[src/rtl/arbitro_ula.sv]
// arbitro_ula: two-requester round-robin arbiter in front of one shared,
// purely combinational ULA (ALU). Each accepted operation takes a short
// three-step sequence:
//   1. accept cycle (idle state),
//   2. one execute cycle in which the operands are driven to the ULA,
//   3. a respond state that holds the result until the consumer takes it.
// Only one operation is in flight at a time.
//
// Ports
//   clock, reset            rising-edge clock; asynchronous active-high reset
//   reqN_valid/ready        per-requester handshake (N = 0, 1)
//   reqN_a, reqN_b, reqN_op signed operands and 5-bit ULA control code
//   ula_operandoA/B         operands to the shared ULA (0 outside execute)
//   ula_controle            ULA control code (0 outside execute)
//   ula_resultado           combinational ULA result
//   resp_valid/ready        response handshake
//   resp_id                 requester that issued the completed operation
//   resp_resultado          captured result
//   resp_zero/neg/erro      result==0, result MSB, invalid opcode
module arbitro_ula #(
  parameter int unsigned bits_palavra = 16
) (
  input  logic                    clock,
  input  logic                    reset,
  input  logic                    req0_valid,
  output logic                    req0_ready,
  input  logic [bits_palavra-1:0] req0_a,
  input  logic [bits_palavra-1:0] req0_b,
  input  logic [4:0]              req0_op,
  input  logic                    req1_valid,
  output logic                    req1_ready,
  input  logic [bits_palavra-1:0] req1_a,
  input  logic [bits_palavra-1:0] req1_b,
  input  logic [4:0]              req1_op,
  output logic [bits_palavra-1:0] ula_operandoA,
  output logic [bits_palavra-1:0] ula_operandoB,
  output logic [4:0]              ula_controle,
  input  logic [bits_palavra-1:0] ula_resultado,
  output logic                    resp_valid,
  input  logic                    resp_ready,
  output logic                    resp_id,
  output logic [bits_palavra-1:0] resp_resultado,
  output logic                    resp_zero,
  output logic                    resp_neg,
  output logic                    resp_erro
);

  typedef enum logic [1:0] {StOcioso, StExecuta, StResponde} estado_t;

  estado_t                 estado_q;
  logic                    ultimo_q;   // requester granted most recently
  logic                    id_q;
  logic                    erro_q;
  logic [bits_palavra-1:0] ula_a_q;
  logic [bits_palavra-1:0] ula_b_q;
  logic [4:0]              ula_ctrl_q;
  logic                    resp_valid_q;
  logic                    resp_id_q;
  logic [bits_palavra-1:0] resp_res_q;
  logic                    resp_zero_q;
  logic                    resp_neg_q;
  logic                    resp_erro_q;

  logic grant0, grant1;
  logic acc0, acc1;
  logic [bits_palavra-1:0] sel_a, sel_b;
  logic [4:0]              sel_op;
  logic                    sel_ok;

  function automatic logic op_valido(input logic [4:0] op);
    if (op[4]) return 1'b1;
    case (op[3:0])
      4'd0, 4'd1, 4'd3, 4'd4, 4'd5, 4'd6, 4'd8, 4'd9: return 1'b1;
      default:                                        return 1'b0;
    endcase
  endfunction

  // On a tie, the requester that did not win last time gets the grant.
  always_comb begin
    grant0 = req0_valid && (!req1_valid || ultimo_q);
    grant1 = req1_valid && (!req0_valid || !ultimo_q);
    // Gating with reset keeps ready low while reset is asserted.
    acc0   = grant0 && (estado_q == StOcioso) && !reset;
    acc1   = grant1 && (estado_q == StOcioso) && !reset;
    sel_a  = acc1 ? req1_a  : req0_a;
    sel_b  = acc1 ? req1_b  : req0_b;
    sel_op = acc1 ? req1_op : req0_op;
    sel_ok = op_valido(sel_op);
  end

  always_ff @(posedge clock or posedge reset) begin
    if (reset) begin
      estado_q     <= StOcioso;
      ultimo_q     <= 1'b1;
      id_q         <= 1'b0;
      erro_q       <= 1'b0;
      ula_a_q      <= '0;
      ula_b_q      <= '0;
      ula_ctrl_q   <= '0;
      resp_valid_q <= 1'b0;
      resp_id_q    <= 1'b0;
      resp_res_q   <= '0;
      resp_zero_q  <= 1'b0;
      resp_neg_q   <= 1'b0;
      resp_erro_q  <= 1'b0;
    end else begin
      unique case (estado_q)
        StOcioso: begin
          if (acc0 || acc1) begin
            ula_a_q    <= sel_a;
            ula_b_q    <= sel_b;
            // Invalid opcodes still run through the ULA, forced to Zero.
            ula_ctrl_q <= sel_ok ? sel_op : 5'b10000;
            erro_q     <= !sel_ok;
            id_q       <= acc1;
            ultimo_q   <= acc1;
            estado_q   <= StExecuta;
          end
        end
        StExecuta: begin
          ula_a_q      <= '0;
          ula_b_q      <= '0;
          ula_ctrl_q   <= '0;
          resp_valid_q <= 1'b1;
          resp_id_q    <= id_q;
          resp_erro_q  <= erro_q;
          if (erro_q) begin
            resp_res_q  <= '0;
            resp_zero_q <= 1'b1;
            resp_neg_q  <= 1'b0;
          end else begin
            resp_res_q  <= ula_resultado;
            resp_zero_q <= (ula_resultado == '0);
            resp_neg_q  <= ula_resultado[bits_palavra-1];
          end
          estado_q <= StResponde;
        end
        StResponde: begin
          if (resp_ready) begin
            resp_valid_q <= 1'b0;
            estado_q     <= StOcioso;
          end
        end
        default: estado_q <= StOcioso;
      endcase
    end
  end

  assign req0_ready     = acc0;
  assign req1_ready     = acc1;
  assign ula_operandoA  = ula_a_q;
  assign ula_operandoB  = ula_b_q;
  assign ula_controle   = ula_ctrl_q;
  assign resp_valid     = resp_valid_q;
  assign resp_id        = resp_id_q;
  assign resp_resultado = resp_res_q;
  assign resp_zero      = resp_zero_q;
  assign resp_neg       = resp_neg_q;
  assign resp_erro      = resp_erro_q;

endmodule

[config.mk]
export PLATFORM = asap7
export DESIGN_NAME = arbitro_ula
export DESIGN_NICKNAME = d
export VERILOG_FILES = /design/src/rtl/arbitro_ula.sv
export SDC_FILE = /design/constraint.sdc
export NUM_CORES = 1
export LEC_CHECK = 0
export BUFFER_PORTS_ARGS = -buffer_cell BUFx2_ASAP7_75t_R
export CORE_UTILIZATION = 36
export CORNER = BC
export DETAILED_ROUTE_END_ITERATION = 10
export PLACE_DENSITY_LB_ADDON = 0.3
export RECOVER_POWER = 100
export SYNTH_ARGS = -nofsm -noshare
export SYNTH_HDL_FRONTEND = slang
export SYNTH_SLANG_ARGS = --single-unit
[constraint.sdc]
# times in ps, capacitances in fF
create_clock -name clock -period 240 [get_ports clock]
set_input_delay 36 -clock clock [delete_from_list [all_inputs] [get_ports clock]]
set_output_delay 36 -clock clock [all_outputs]
set_load 0.5 [all_outputs]
* Word-level counts from Yosys, hierarchy flattened
Memory sizes are Yosys's and may differ from the RTL's.
Cells that the tools add are included.
** Word-level totals
- Register bits after elaboration :: 63
- Memory bits (read-only) :: 16
- Input bits :: 95
- Memories :: 1
** Operators by class
- Equal/unequal tests :: 4
- Muxes and demuxes :: 21
- Reduce and logical (&&, ||, !) cells :: 22
** Memories
- (no name shown) :: words 16, width 1, read ports 1, clocked after Yosys merged registers in 0, write ports 0, RTL line 72 : case (op[3:0])
** Operators with widths (number)
- $mux W16 :: 5
- $pmux W16 S2 :: 2
- $logic_not A16 Y1 :: 1
- $mux W5 :: 3
- $pmux W5 S2 :: 1
- $reduce_and A2 Y1 :: 4
- $logic_and A1 B1 Y1 :: 6
- $mux W1 :: 6
- $pmux W2 S3 :: 1
- $logic_not A1 Y1 :: 5
- $mux W2 :: 2
- $reduce_bool A2 Y1 :: 2
- $logic_or A1 B1 Y1 :: 3
- $eq A2 B1 Y1 const B :: 1
- $eq A2 B2 Y1 const B :: 1
- $logic_not A2 Y1 :: 1
- $ne A2 B1 Y1 const B :: 1
- $ne A2 B2 Y1 const B :: 1
- $pmux W1 S2 :: 1

* Longest topological paths before layout
Gate-level depths: netlist of run 1.
- Word-level depth :: 11
- Gate-level depth with buffers :: 9
- Depth with buffers taken out :: 6

* Worst setup path before layout of run 1
Ideal clock, no wire load.
- Path type :: input to register
- Start :: in reset
- End :: reg ula_b_q[10] (netlist: ula_operandoB[10])
- Library setup time :: 6.0 ps
- Arrival :: 256.4 ps
- Slack :: -22.4 ps
- Cell stages on the path :: 9
- Buffers on the path :: 3
- Cell sequence :: INVx2 AND3x1 BUFx3 OA21x2 INVx2 AO21x1 BUFx6f BUFx6f AO222x2
** On the way
- Cells in the longest elaborated chain, start to end :: 5
- Elaborated cells on any way between the ends :: 9
- Classes of those cells :: 1 x eq/ne; 3 x mux; 5 x reduce/logical
** Ends and longest elaborated chain
- from (decl) :: RTL line 24 : input logic reset,
- $logic_not A1 Y1 (no line) *
- $logic_and A1 B1 Y1 (on tied branches) :: RTL line 84, 83
- $mux W16 / $logic_or A1 B1 Y1 (equally long branches) :: RTL line 86, 109
- $mux W16 / $ne A2 B1 Y1 (equally long branches)
- $pmux W16 S2 / $reduce_and A2 Y1 (equally long branches)
- to (signal assigned) :: RTL line 111 : ula_b_q <= sel_b;
- to (decl) :: RTL line 55 : logic [bits_palavra-1:0] ula_b_q;
Every way passes the cells marked *; elsewhere a longest branch is shown, timed or not. The select of a mux whose other input is x is not followed.
A chain may end at the register's enable or synchronous reset.

* Worst setup path in the final report of run 1
- Start :: reg estado_q[0]
- End :: out req0_ready
** On the way
- Cells in the longest elaborated chain, start to end :: 3
** Ends and longest elaborated chain
- from (decl) :: RTL line 50 : estado_t estado_q;
- from (signal assigned) :: RTL line 93 : estado_q <= StOcioso;
- from (signal assigned) :: RTL line 117 : estado_q <= StExecuta;
- from (signal assigned) :: RTL line 136 : estado_q <= StResponde;
- $logic_not A2 Y1 :: RTL line 83 : acc0 = grant0 && (estado_q == StOcioso) && !reset;
- $logic_and A1 B1 Y1 (2 in a row) :: RTL line 83
- to (decl) :: RTL line 26 : output logic req0_ready,
No other way between the ends.

==> results of run 1 <==
## flip-flops by register name, indices dropped and copies added, names as in the netlist
register,count
ula_operandoB,16
ula_operandoA,16
resp_id,1
ultimo_q,1
ula_controle,5
resp_valid,1
resp_erro,1
erro_q,1
id_q,1
resp_zero,1
resp_resultado,16
estado_q,2
## worst max path at each step
stage                           start           endpoint  slack [ps]
after floorplan                 reset  ula_operandoB[10]           2
after global placement     req0_valid   ula_operandoA[3]          30
after detailed placement        reset    ula_controle[2]          26
after CTS                 estado_q[0]         req0_ready         0.3
after global routing      estado_q[0]         req0_ready          -2
final                     estado_q[0]         req0_ready           5
## tightest hold or removal path, delay by kind of cell
family / cells / cell delay, ps
buffers and inverters: 1 / 12
AND/OR/NAND/NOR: 2 / 17
## cell families after synthesis
| group | count (synthesis) | share of synthesized area [%] |
|---|---|---|
| AO/OA/AOI/OAI | 96 | 22.22 |
| buffers and inverters | 90 | 10.84 |
| AND/OR/NAND/NOR | 78 | 15.49 |
| flip-flops | 62 | 50.66 |
| XOR/XNOR | 2 | 0.6914 |
| other | 1 | 0.09428 |
## per-stage QoR
stage          std cells  hold WS, ps  setup TNS (ps)  util [%]
2_1_floorplan        390        38.00               0         -
3_3_place_gp         610        39.43               0     49.25
3_5_place_dp         610        39.54               0     49.25
4_1_cts              626        3.818               0     50.62
5_1_grt              629        2.755          -2.238     50.73
6_report             629        5.978               0     50.73
## routing by layer
layer	global-route usage, %	vias to the layer above	wire length [um]
M2	17.58	2110	421
M4	2.909	115	124
M5	5.334	0	109
M7	0	-	0
M3	14.75	326	537
M6	0	0	0
M1	-	1507	-
## cells in the mapped netlist
master       instances
AO22x1               1
INVx1               61
DFFASRHQNx1         62
OR5x1                2
AO32x1               4
TIEHIx1              1
AND4x1              18
AOI21x1              4
AO21x1              58
BUFx2               22
OA21x2               6
OAI21x1              6
AO222x2             14
OA211x2              2
BUFx3                1
NAND2x1              4
INVx2                2
AND3x1              42
BUFx6f               3
XNOR2x2              2
AND2x2               1
AOI211x1             1
BUFx4f               1
OR4x1                3
OR2x2                4
OR3x1                4
## area by class of cell
class | instances | area, um^2
tap | 82 | 2.391
inverter | 63 | 2.799
tie | 62 | 2.712
sequential | 62 | 23.50
clock buffer | 10 | 1.152
timing repair buffer | 168 | 12.45
multi-input combinational | 176 | 17.83
clock inverter | 6 | 0.5395
fill | 697 | 61.56
## power groups by stage
stage / clock, mW / sequential (mW) / combinational, mW
after floorplan: 0 / 0.672 / 0.505
after global placement: 0 / 0.692 / 0.742
after detailed placement: 0 / 0.694 / 0.747
after CTS: 0.299 / 0.684 / 0.750
after global routing: 0.312 / 0.694 / 0.785
final: 0.295 / 0.683 / 0.744
## timing repair
| action | in CTS | in global routing |
|---|---|---|
| resized for setup | 2 | 2 |
| setup buffers | 0 | 3 |
| setup endpoints to repair | 2 | 2 |
| gates cloned | 0 | 0 |
| pin swaps | 0 | 0 |
==> results.toml, run 1 <==
[clock_network]
postCtsHoldBufs = 0
cts-root-buf = "BUFx4"
cts_tree = "done"
clockBufferDepth = 2
ctsHtreeMaxLevel = 3
path_clk_slew_ps = 16
cts_buffers = 9
cts.sink_count = 62
insertion_delay_ps = 46

[finish]
layout_common_cells = "BUFx2 (158), DFFASRHQNx1 (62), TIEHIx1 (62)"
diodes = 0
nNetsFinal = 637
stdcell_area_um2 = 63.38
final_common_cell = "BUFx2"
area_delta_synth_final_pct = 36.61
layout-drive-gt1-share_pct = 39.49

[yosys]
yosysSeqAreaShare_pct = 50.66
synth.distinct_cells = 26
synth_area_leader_cell = "DFFASRHQNx1"
synth_warnings = 1
synth_area_um2 = 46.39
yosys_register_bits = 62
postSynthCellCount = 329
synth_top_area_share_pct = 50.66
avgSynthCellArea_um2 = 0.1410
synthTopCellsByArea = "DFFASRHQNx1 (51%), AO21x1 (11%), AND3x1 (7.9%), INVx1 (5.8%), AO222x2 (5.3%)"

[timing]
worst_pin_slew_ps = 216.2
finalHoldViolCount = 0
relSlewSlack_pct = 32.45
setup_slack_ps = 4.904
finalCritPeriodShare_pct = 97.96
clock.fmax_mhz = 4254
period_needed_ps = 235.1
setup_viol = 0
drv_slew = 0
skew_ps = 2.716
rsz0062_at_grt = "yes"

[placed_design]
dp_hpwl_um = 910.3
placed_area_um2 = 61.53
post-place-ws_ps = 26.11
buffer_ports.inserted = 154
gp_congestion = 0.5288

[route]
post_drt_via_cell_ratio = 6.452
first_pass_iters = 4
antenna_left = 0
wl_per_cell_um = 1.895
vias = 4058
drt_iter0_drc = 92
wl_um = 1192
drc = 0

[floorplanning]
die_w_um = 13.35
pin_count = 155
dieArea_um2 = 178.3
initial_utilization_pct = 37.13
die-height_um = 13.35
core-area_um2 = 124.9
rows = 41

[setup_path]
path_depth = 5
crit_slowest_cell = "DFFASRHQNx1"
worstPathCellList = "INVx2 > OR3x2 > AOI211x1 > BUFx3 > BUFx2"
r2r_cells = 7
rrSetupSlack_ps = 9
cp-end-kind = "output port"
cp-start-kind = "register"
max_stage_delay_ps = 51
crit_fanout = 9
r2r_end = "ula_operandoA[10]"
cp.buffers_inverters = 3
worstSetupPathType = "register to output port"
r2r-start = "estado_q[0]"
worstPathRequired_ps = 204
critPathTopFamily = "flip-flops"
cp.arrival_ps = 199

[global_routing]
gr-total-overflow = 0
grt_pass1_wl_um = 1863
first_global_vias = 4005
grt_max_degree = 63
grt_util_all_layers_pct = 8.135

[power_and_ir_drop]
power.internal_mw = 1.131
power_density_nw_per_um2 = 27160
totalPowerFinal_mw = 1.722
comb_power_share_pct = 43.2
pwr-share-clk_pct = 17.1
switching_power_mw = 0.5909
vdd_drop_max_uv = 10500
p_seq_share_pct = 39.7
p_leak_nw = 28.69
swShare_pct = 34.32

[min_path]
min_to = "estado_q[1]"
min_path_cells = 3
hold_start = "resp_ready"
hold_path_class = "input port to register"

[flow_run]
drv_cap = 0

[status]
status = "complete, no violations"
Power figures use the tool's default switching activity.
==> run 2, diff against run 1 <==
--- a/config.mk
+++ b/config.mk
@@ -8,6 +8,7 @@
 export BUFFER_PORTS_ARGS = -buffer_cell BUFx2_ASAP7_75t_R
 export CORE_UTILIZATION = 36
 export CORNER = BC
+export CTS_BUF_LIST = BUFx8_ASAP7_75t_R BUFx16f_ASAP7_75t_R
 export DETAILED_ROUTE_END_ITERATION = 10
 export PLACE_DENSITY_LB_ADDON = 0.3
 export RECOVER_POWER = 100
==> run 2 against run 1 <==
Compared with the run above:
- cell area grew 0.28%
- sequential power is essentially flat
- cell count shrank 0.48%
- clock power grew 20%
- global-route usage is essentially flat
- register-to-register slack gained 6 ps
- maximum frequency grew 1.4%
- setup slack gained 3.2 ps
- worst hold slack gained 7.7 ps
- combinational power shrank 0.7%
- critical path depth is the same
- sequential share of layout area shrank 0.10 points
- highest routed layer unchanged
==> results.toml, run 2 (synthesized netlist as in run 1, its figures left out) <==
[clock_network]
ctsHtreeMaxLevel = 3
path_clk_slew_ps = 11
cts-root-buf = "BUFx8"
cts_buffers = 9
postCtsHoldBufs = 0
clockBufferDepth = 2
cts_tree = "done"
cts.sink_count = 62
insertion_delay_ps = 40

[timing]
period_needed_ps = 231.8
finalSetupTns_ps = 0
rsz0062_at_grt = "no"
setup_viol = 0
setup_slack_ps = 8.153
relSlewSlack_pct = 33.84
finalCritPeriodShare_pct = 96.60
clock.fmax_mhz = 4313
worst_pin_slew_ps = 211.7
finalHoldViolCount = 0
skew_ps = 1.808
drv_slew = 0

[flow_run]
drv_cap = 0

[floorplanning]
core-area_um2 = 124.9
initial_utilization_pct = 37.13
pin_count = 155
die-height_um = 13.35
dieArea_um2 = 178.3
rows = 41
die_w_um = 13.35

[finish]
layout-drive-gt1-share_pct = 38.97
stdcell_area_um2 = 63.55
fin_util_pct = 50.87
final_common_cell = "BUFx2"
layout_common_cells = "BUFx2 (159), INVx1 (62), DFFASRHQNx1 (62), TIEHIx1 (62), AO21x1 (58)"
area_delta_synth_final_pct = 36.99
fill_cells = 700
diodes = 0
nNetsFinal = 634
finalNonFillerCells = 626

[setup_path]
worstPathRequired_ps = 204
worstSetupPathType = "register to output port"
max_stage_delay_ps = 48
worstPathCellList = "INVx1 > OR3x2 > AOI211x1 > BUFx3 > BUFx2"
cp-end-kind = "output port"
rrSetupSlack_ps = 15
cp-start-kind = "register"
crit_slowest_cell = "DFFASRHQNx1"
cp.arrival_ps = 196
crit_fanout = 9

[global_routing]
grt_util_all_layers_pct = 8.087
grt_pass1_wl_um = 1857
grt_max_degree = 63
first_global_vias = 4000
gr-total-overflow = 0

[placed_design]
post-place-ws_ps = 26.11
placed_area_um2 = 61.53
place_inst = 610
gp_congestion = 0.5288
buffer_ports.inserted = 154
dp_hpwl_um = 910.3

[route]
post_drt_via_cell_ratio = 6.412
drt_iter0_drc = 89
wl_per_cell_um = 1.891
antenna_left = 0
wl_m2_um = 423
first_pass_iters = 2
wl_m4_um = 121
wl_um = 1184
drc = 0
vias = 4014
m3_length_um = 529

[power_and_ir_drop]
p_leak_nw = 28.86
power_density_nw_per_um2 = 27960
vdd_drop_max_uv = 12370

[status]
status = "complete, no violations"

[min_path]
hold_path_class = "input port to register"
==> run 2: cell types whose count changed in the layout (fill, tap and decap cells not counted) <==
cell	previous run	this run
BUFx12	1	0
BUFx2	158	159
BUFx3	9	5
BUFx4	9	0
BUFx8	0	9
INVx1	61	62
INVx2	1	2
INVx3	2	1
==> run 2: cell type report <==
type,count,area (um^2),area share [%]
tie cells,62,2.712,4.267
clock inverters,7,0.5978,0.9406
clock buffers,9,1.575,2.478
repair buffers,165,12.17,19.16
multi-input cells,176,17.83,28.06
well taps,82,2.391,3.762
flip-flops and latches,62,23.50,36.98
inverters,63,2.770,4.359
==> run 2: layer usage <==
metal / vias up / part of all wire (%) / GRT usage, %
M1: 1501 / - / -
M2: 2089 / 36 / 17.44
M3: 313 / 45 / 14.69
M4: 111 / 10 / 2.842
M5: 0 / 9.3 / 5.334
M6: 0 / 0 / 0
M7: - / 0 / 0
==> run 2: worst max-delay path, delay by kind of cell, from the launching register on <==
kind	cells	cell delay, ps
AO/OA/AOI/OAI	1	16
flip-flops	1	48
buffers and inverters	3	56
AND/OR/NAND/NOR	1	35
==> run 2: what timing repair did <==
action,CTS,global route
endpoints found under the setup margin,1,1
gates resized for setup,1,1
endpoints found under the hold margin,0,0
setup buffers,0,0
cloned,0,0
==> run 2: final timing paths <==
kind / start / to / depth (start not counted)
worst max-delay path: estado_q[0] / req0_ready / 5
worst min-delay path: resp_ready / estado_q[1] / 3
worst max register to register: ultimo_q / ula_operandoA[10] / 6
worst min register to register: resp_valid / resp_valid / 1
max in group asynchronous: reset / ultimo_q / 3
min in group asynchronous: reset / ula_controle[2] / 3
==> run 2: through the flow <==
stage                     hold WS [ps]  total power, mW
final                            13.66            1.777
after global placement           39.43            1.433
after floorplan                  38.00            1.177
after detailed placement         39.54            1.440
after global routing             11.21            1.847
after CTS                        11.49            1.795
==> run 2: where the power goes <==
| part | internal, mW | switching, mW | total (mW) |
|---|---|---|---|
| Sequential | 0.608 | 0.0766 | 0.685 |
| Combinational | 0.387 | 0.351 | 0.739 |
| Clock | 0.186 | 0.167 | 0.353 |
==> run 3, diff against run 2 <==
--- a/config.mk
+++ b/config.mk
@@ -6,7 +6,7 @@
 export NUM_CORES = 1
 export LEC_CHECK = 0
 export BUFFER_PORTS_ARGS = -buffer_cell BUFx2_ASAP7_75t_R
-export CORE_UTILIZATION = 36
+export CORE_UTILIZATION = 40
 export CORNER = BC
 export CTS_BUF_LIST = BUFx8_ASAP7_75t_R BUFx16f_ASAP7_75t_R
 export DETAILED_ROUTE_END_ITERATION = 10
==> run 3 against run 2 <==
Compared with the run above:
- highest routed layer unchanged
- clock power fell by 1%
- non-clock buffer count rose by 5
- die area fell by 8.5%
- count of clock-buffer cells in the layout rose by 2
- first-iteration DRC count rose by 13%
- sequential share of layout area fell by 0.093 points
- register-to-register slack barely moved
- setup slack improved by 4.0 ps
- total power fell by 0.11%
- combinational power barely moved
- largest power group unchanged
- cell area rose by 0.25%
==> results.toml, run 3 (synthesized netlist as in run 1, its figures left out) <==
[status]
status = "complete, no violations"

[setup_path]
r2r_end = "ula_operandoA[10]"
r2r-start = "ultimo_q"
worstPathRequired_ps = 204
r2r_cells = 6
crit_fanout = 6
worstSetupPathType = "register to output port"
startpoint = "estado_q[1]"
cp-start-kind = "register"
rrSetupSlack_ps = 14
cp.arrival_ps = 192
worstSetupEndpoint = "req0_ready"
cp-end-kind = "output port"

[route]
drc = 0
wl_m4_um = 115
wl_per_cell_um = 1.842
wl_m2_um = 413
vias = 4066
drt_iter0_drc = 101
first_pass_iters = 2
antenna_left = 0
wl_um = 1151
m3_length_um = 509
post_drt_via_cell_ratio = 6.506

[floorplanning]
rows = 39
dieArea_um2 = 163.0
core-area_um2 = 112.6
die_w_um = 12.77
die-height_um = 12.77
pin_count = 155
initial_utilization_pct = 41.21

[timing]
finalCritPeriodShare_pct = 94.92
finalSetupTns_ps = 0
clock.fmax_mhz = 4390
period_needed_ps = 227.8
setup_viol = 0
drv_slew = 0
relSlewSlack_pct = 32.02
skew_ps = 1.752
worst_pin_slew_ps = 217.5
rsz0062_at_grt = "no"
finalHoldViolCount = 0

[clock_network]
path_clk_slew_ps = 11
cts-root-buf = "BUFx8"
cts_tree = "done"
cts.sink_count = 62
insertion_delay_ps = 39
clockBufferDepth = 2
postCtsHoldBufs = 0
ctsHtreeMaxLevel = 3
cts_buffers = 9

[global_routing]
gr-total-overflow = 0
grt_max_degree = 63
grt_util_all_layers_pct = 8.562
first_global_vias = 3850
grt_pass1_wl_um = 1802

[min_path]
min_path_cells = 2
hold_path_class = "input port to register"

[placed_design]
dp_hpwl_um = 894.3
buffer_ports.inserted = 154
gp_congestion = 0.5305

[finish]
final_common_cell = "BUFx2"
diodes = 0
area_delta_synth_final_pct = 37.33
layout_common_cells = "BUFx2 (161), INVx1 (63), DFFASRHQNx1 (62), TIEHIx1 (62), AO21x1 (58)"
nNetsFinal = 639
fill_cells = 628
layout-drive-gt1-share_pct = 38.94

[power_and_ir_drop]
p_leak_nw = 29.08
power_density_nw_per_um2 = 27860
vdd_drop_max_uv = 8703
totalPowerFinal_mw = 1.775

[flow_run]
drv_cap = 0
run 3: changes by cell type in the layout (fill, tap and decap cells not counted), sizes merged:
cell	delta
INV	-4
BUF	+7
run 3: timing repair:
| action | CTS | global route |
|---|---|---|
| hold endpoints to repair | 0 | 0 |
| setup endpoints to repair | 0 | 2 |
| setup buffers | 0 | 2 |
| resized for setup | 0 | 1 |
run 3: worst max-delay path, stage by stage, from the launching register on:
cell and delay (ps):
DFFASRHQNx1 53, INVx1 17, OR3x1 32, AOI211x1 29
BUFx2 21
run 3: worst min path at each step:
stage                           from           endpoint
after global routing      req0_b[12]  ula_operandoB[12]
after global placement     resp_zero          resp_zero
final                     req0_b[13]  ula_operandoB[13]
after detailed placement   resp_erro          resp_erro
after floorplan            resp_zero          resp_zero
after CTS                 req0_b[13]  ula_operandoB[13]
run 3: layer usage:
layer	part of all wire [%]	global-route usage, %	vias to the layer above
M1	-	-	1509
M2	36	19.06	2114
M3	44	14.96	322
M4	10	2.963	121
M5	9.8	5.869	0
M6	0	0	0
M7	0	0	-
run 3: area by class of cell:
| cell class | count | area (um^2) | share of cell area (%) |
|---|---|---|---|
| Multi-Input combinational cell | 176 | 17.82 | 27.96 |
| Clock buffer | 11 | 1.925 | 3.021 |
| Tap cell | 78 | 2.274 | 3.570 |
| Inverter | 63 | 2.799 | 4.394 |
| Tie cell | 62 | 2.712 | 4.256 |
| Clock inverter | 3 | 0.1604 | 0.2517 |
| Sequential cell | 62 | 23.50 | 36.89 |
| Timing Repair Buffer | 170 | 12.52 | 19.66 |
run 3: through the flow:
step | area, um^2 | hold slack [ps] | utilization [%] | cells | worst slack, ps
2_1_floorplan | 49.08 | 38.00 | - | 390 | 2.050
3_3_place_gp | 61.62 | 39.34 | 54.73 | 609 | 32.07
3_5_place_dp | 61.62 | 40.00 | 54.73 | 609 | 28.72
4_1_cts | 63.70 | 13.32 | 56.58 | 623 | 2.315
5_1_grt | 63.71 | 12.35 | 56.59 | 625 | 4.049
6_report | 63.71 | 13.92 | 56.59 | 625 | 12.20
run 3: power by group:
group | switching [mW] | internal (mW) | leakage [nW] | total (mW)
Combinational | 0.347 | 0.391 | 20.4 | 0.738
Sequential | 0.0793 | 0.609 | 6.89 | 0.688
Clock | 0.139 | 0.210 | 1.76 | 0.349
Total | 0.565 | 1.21 | 29.1 | 1.78
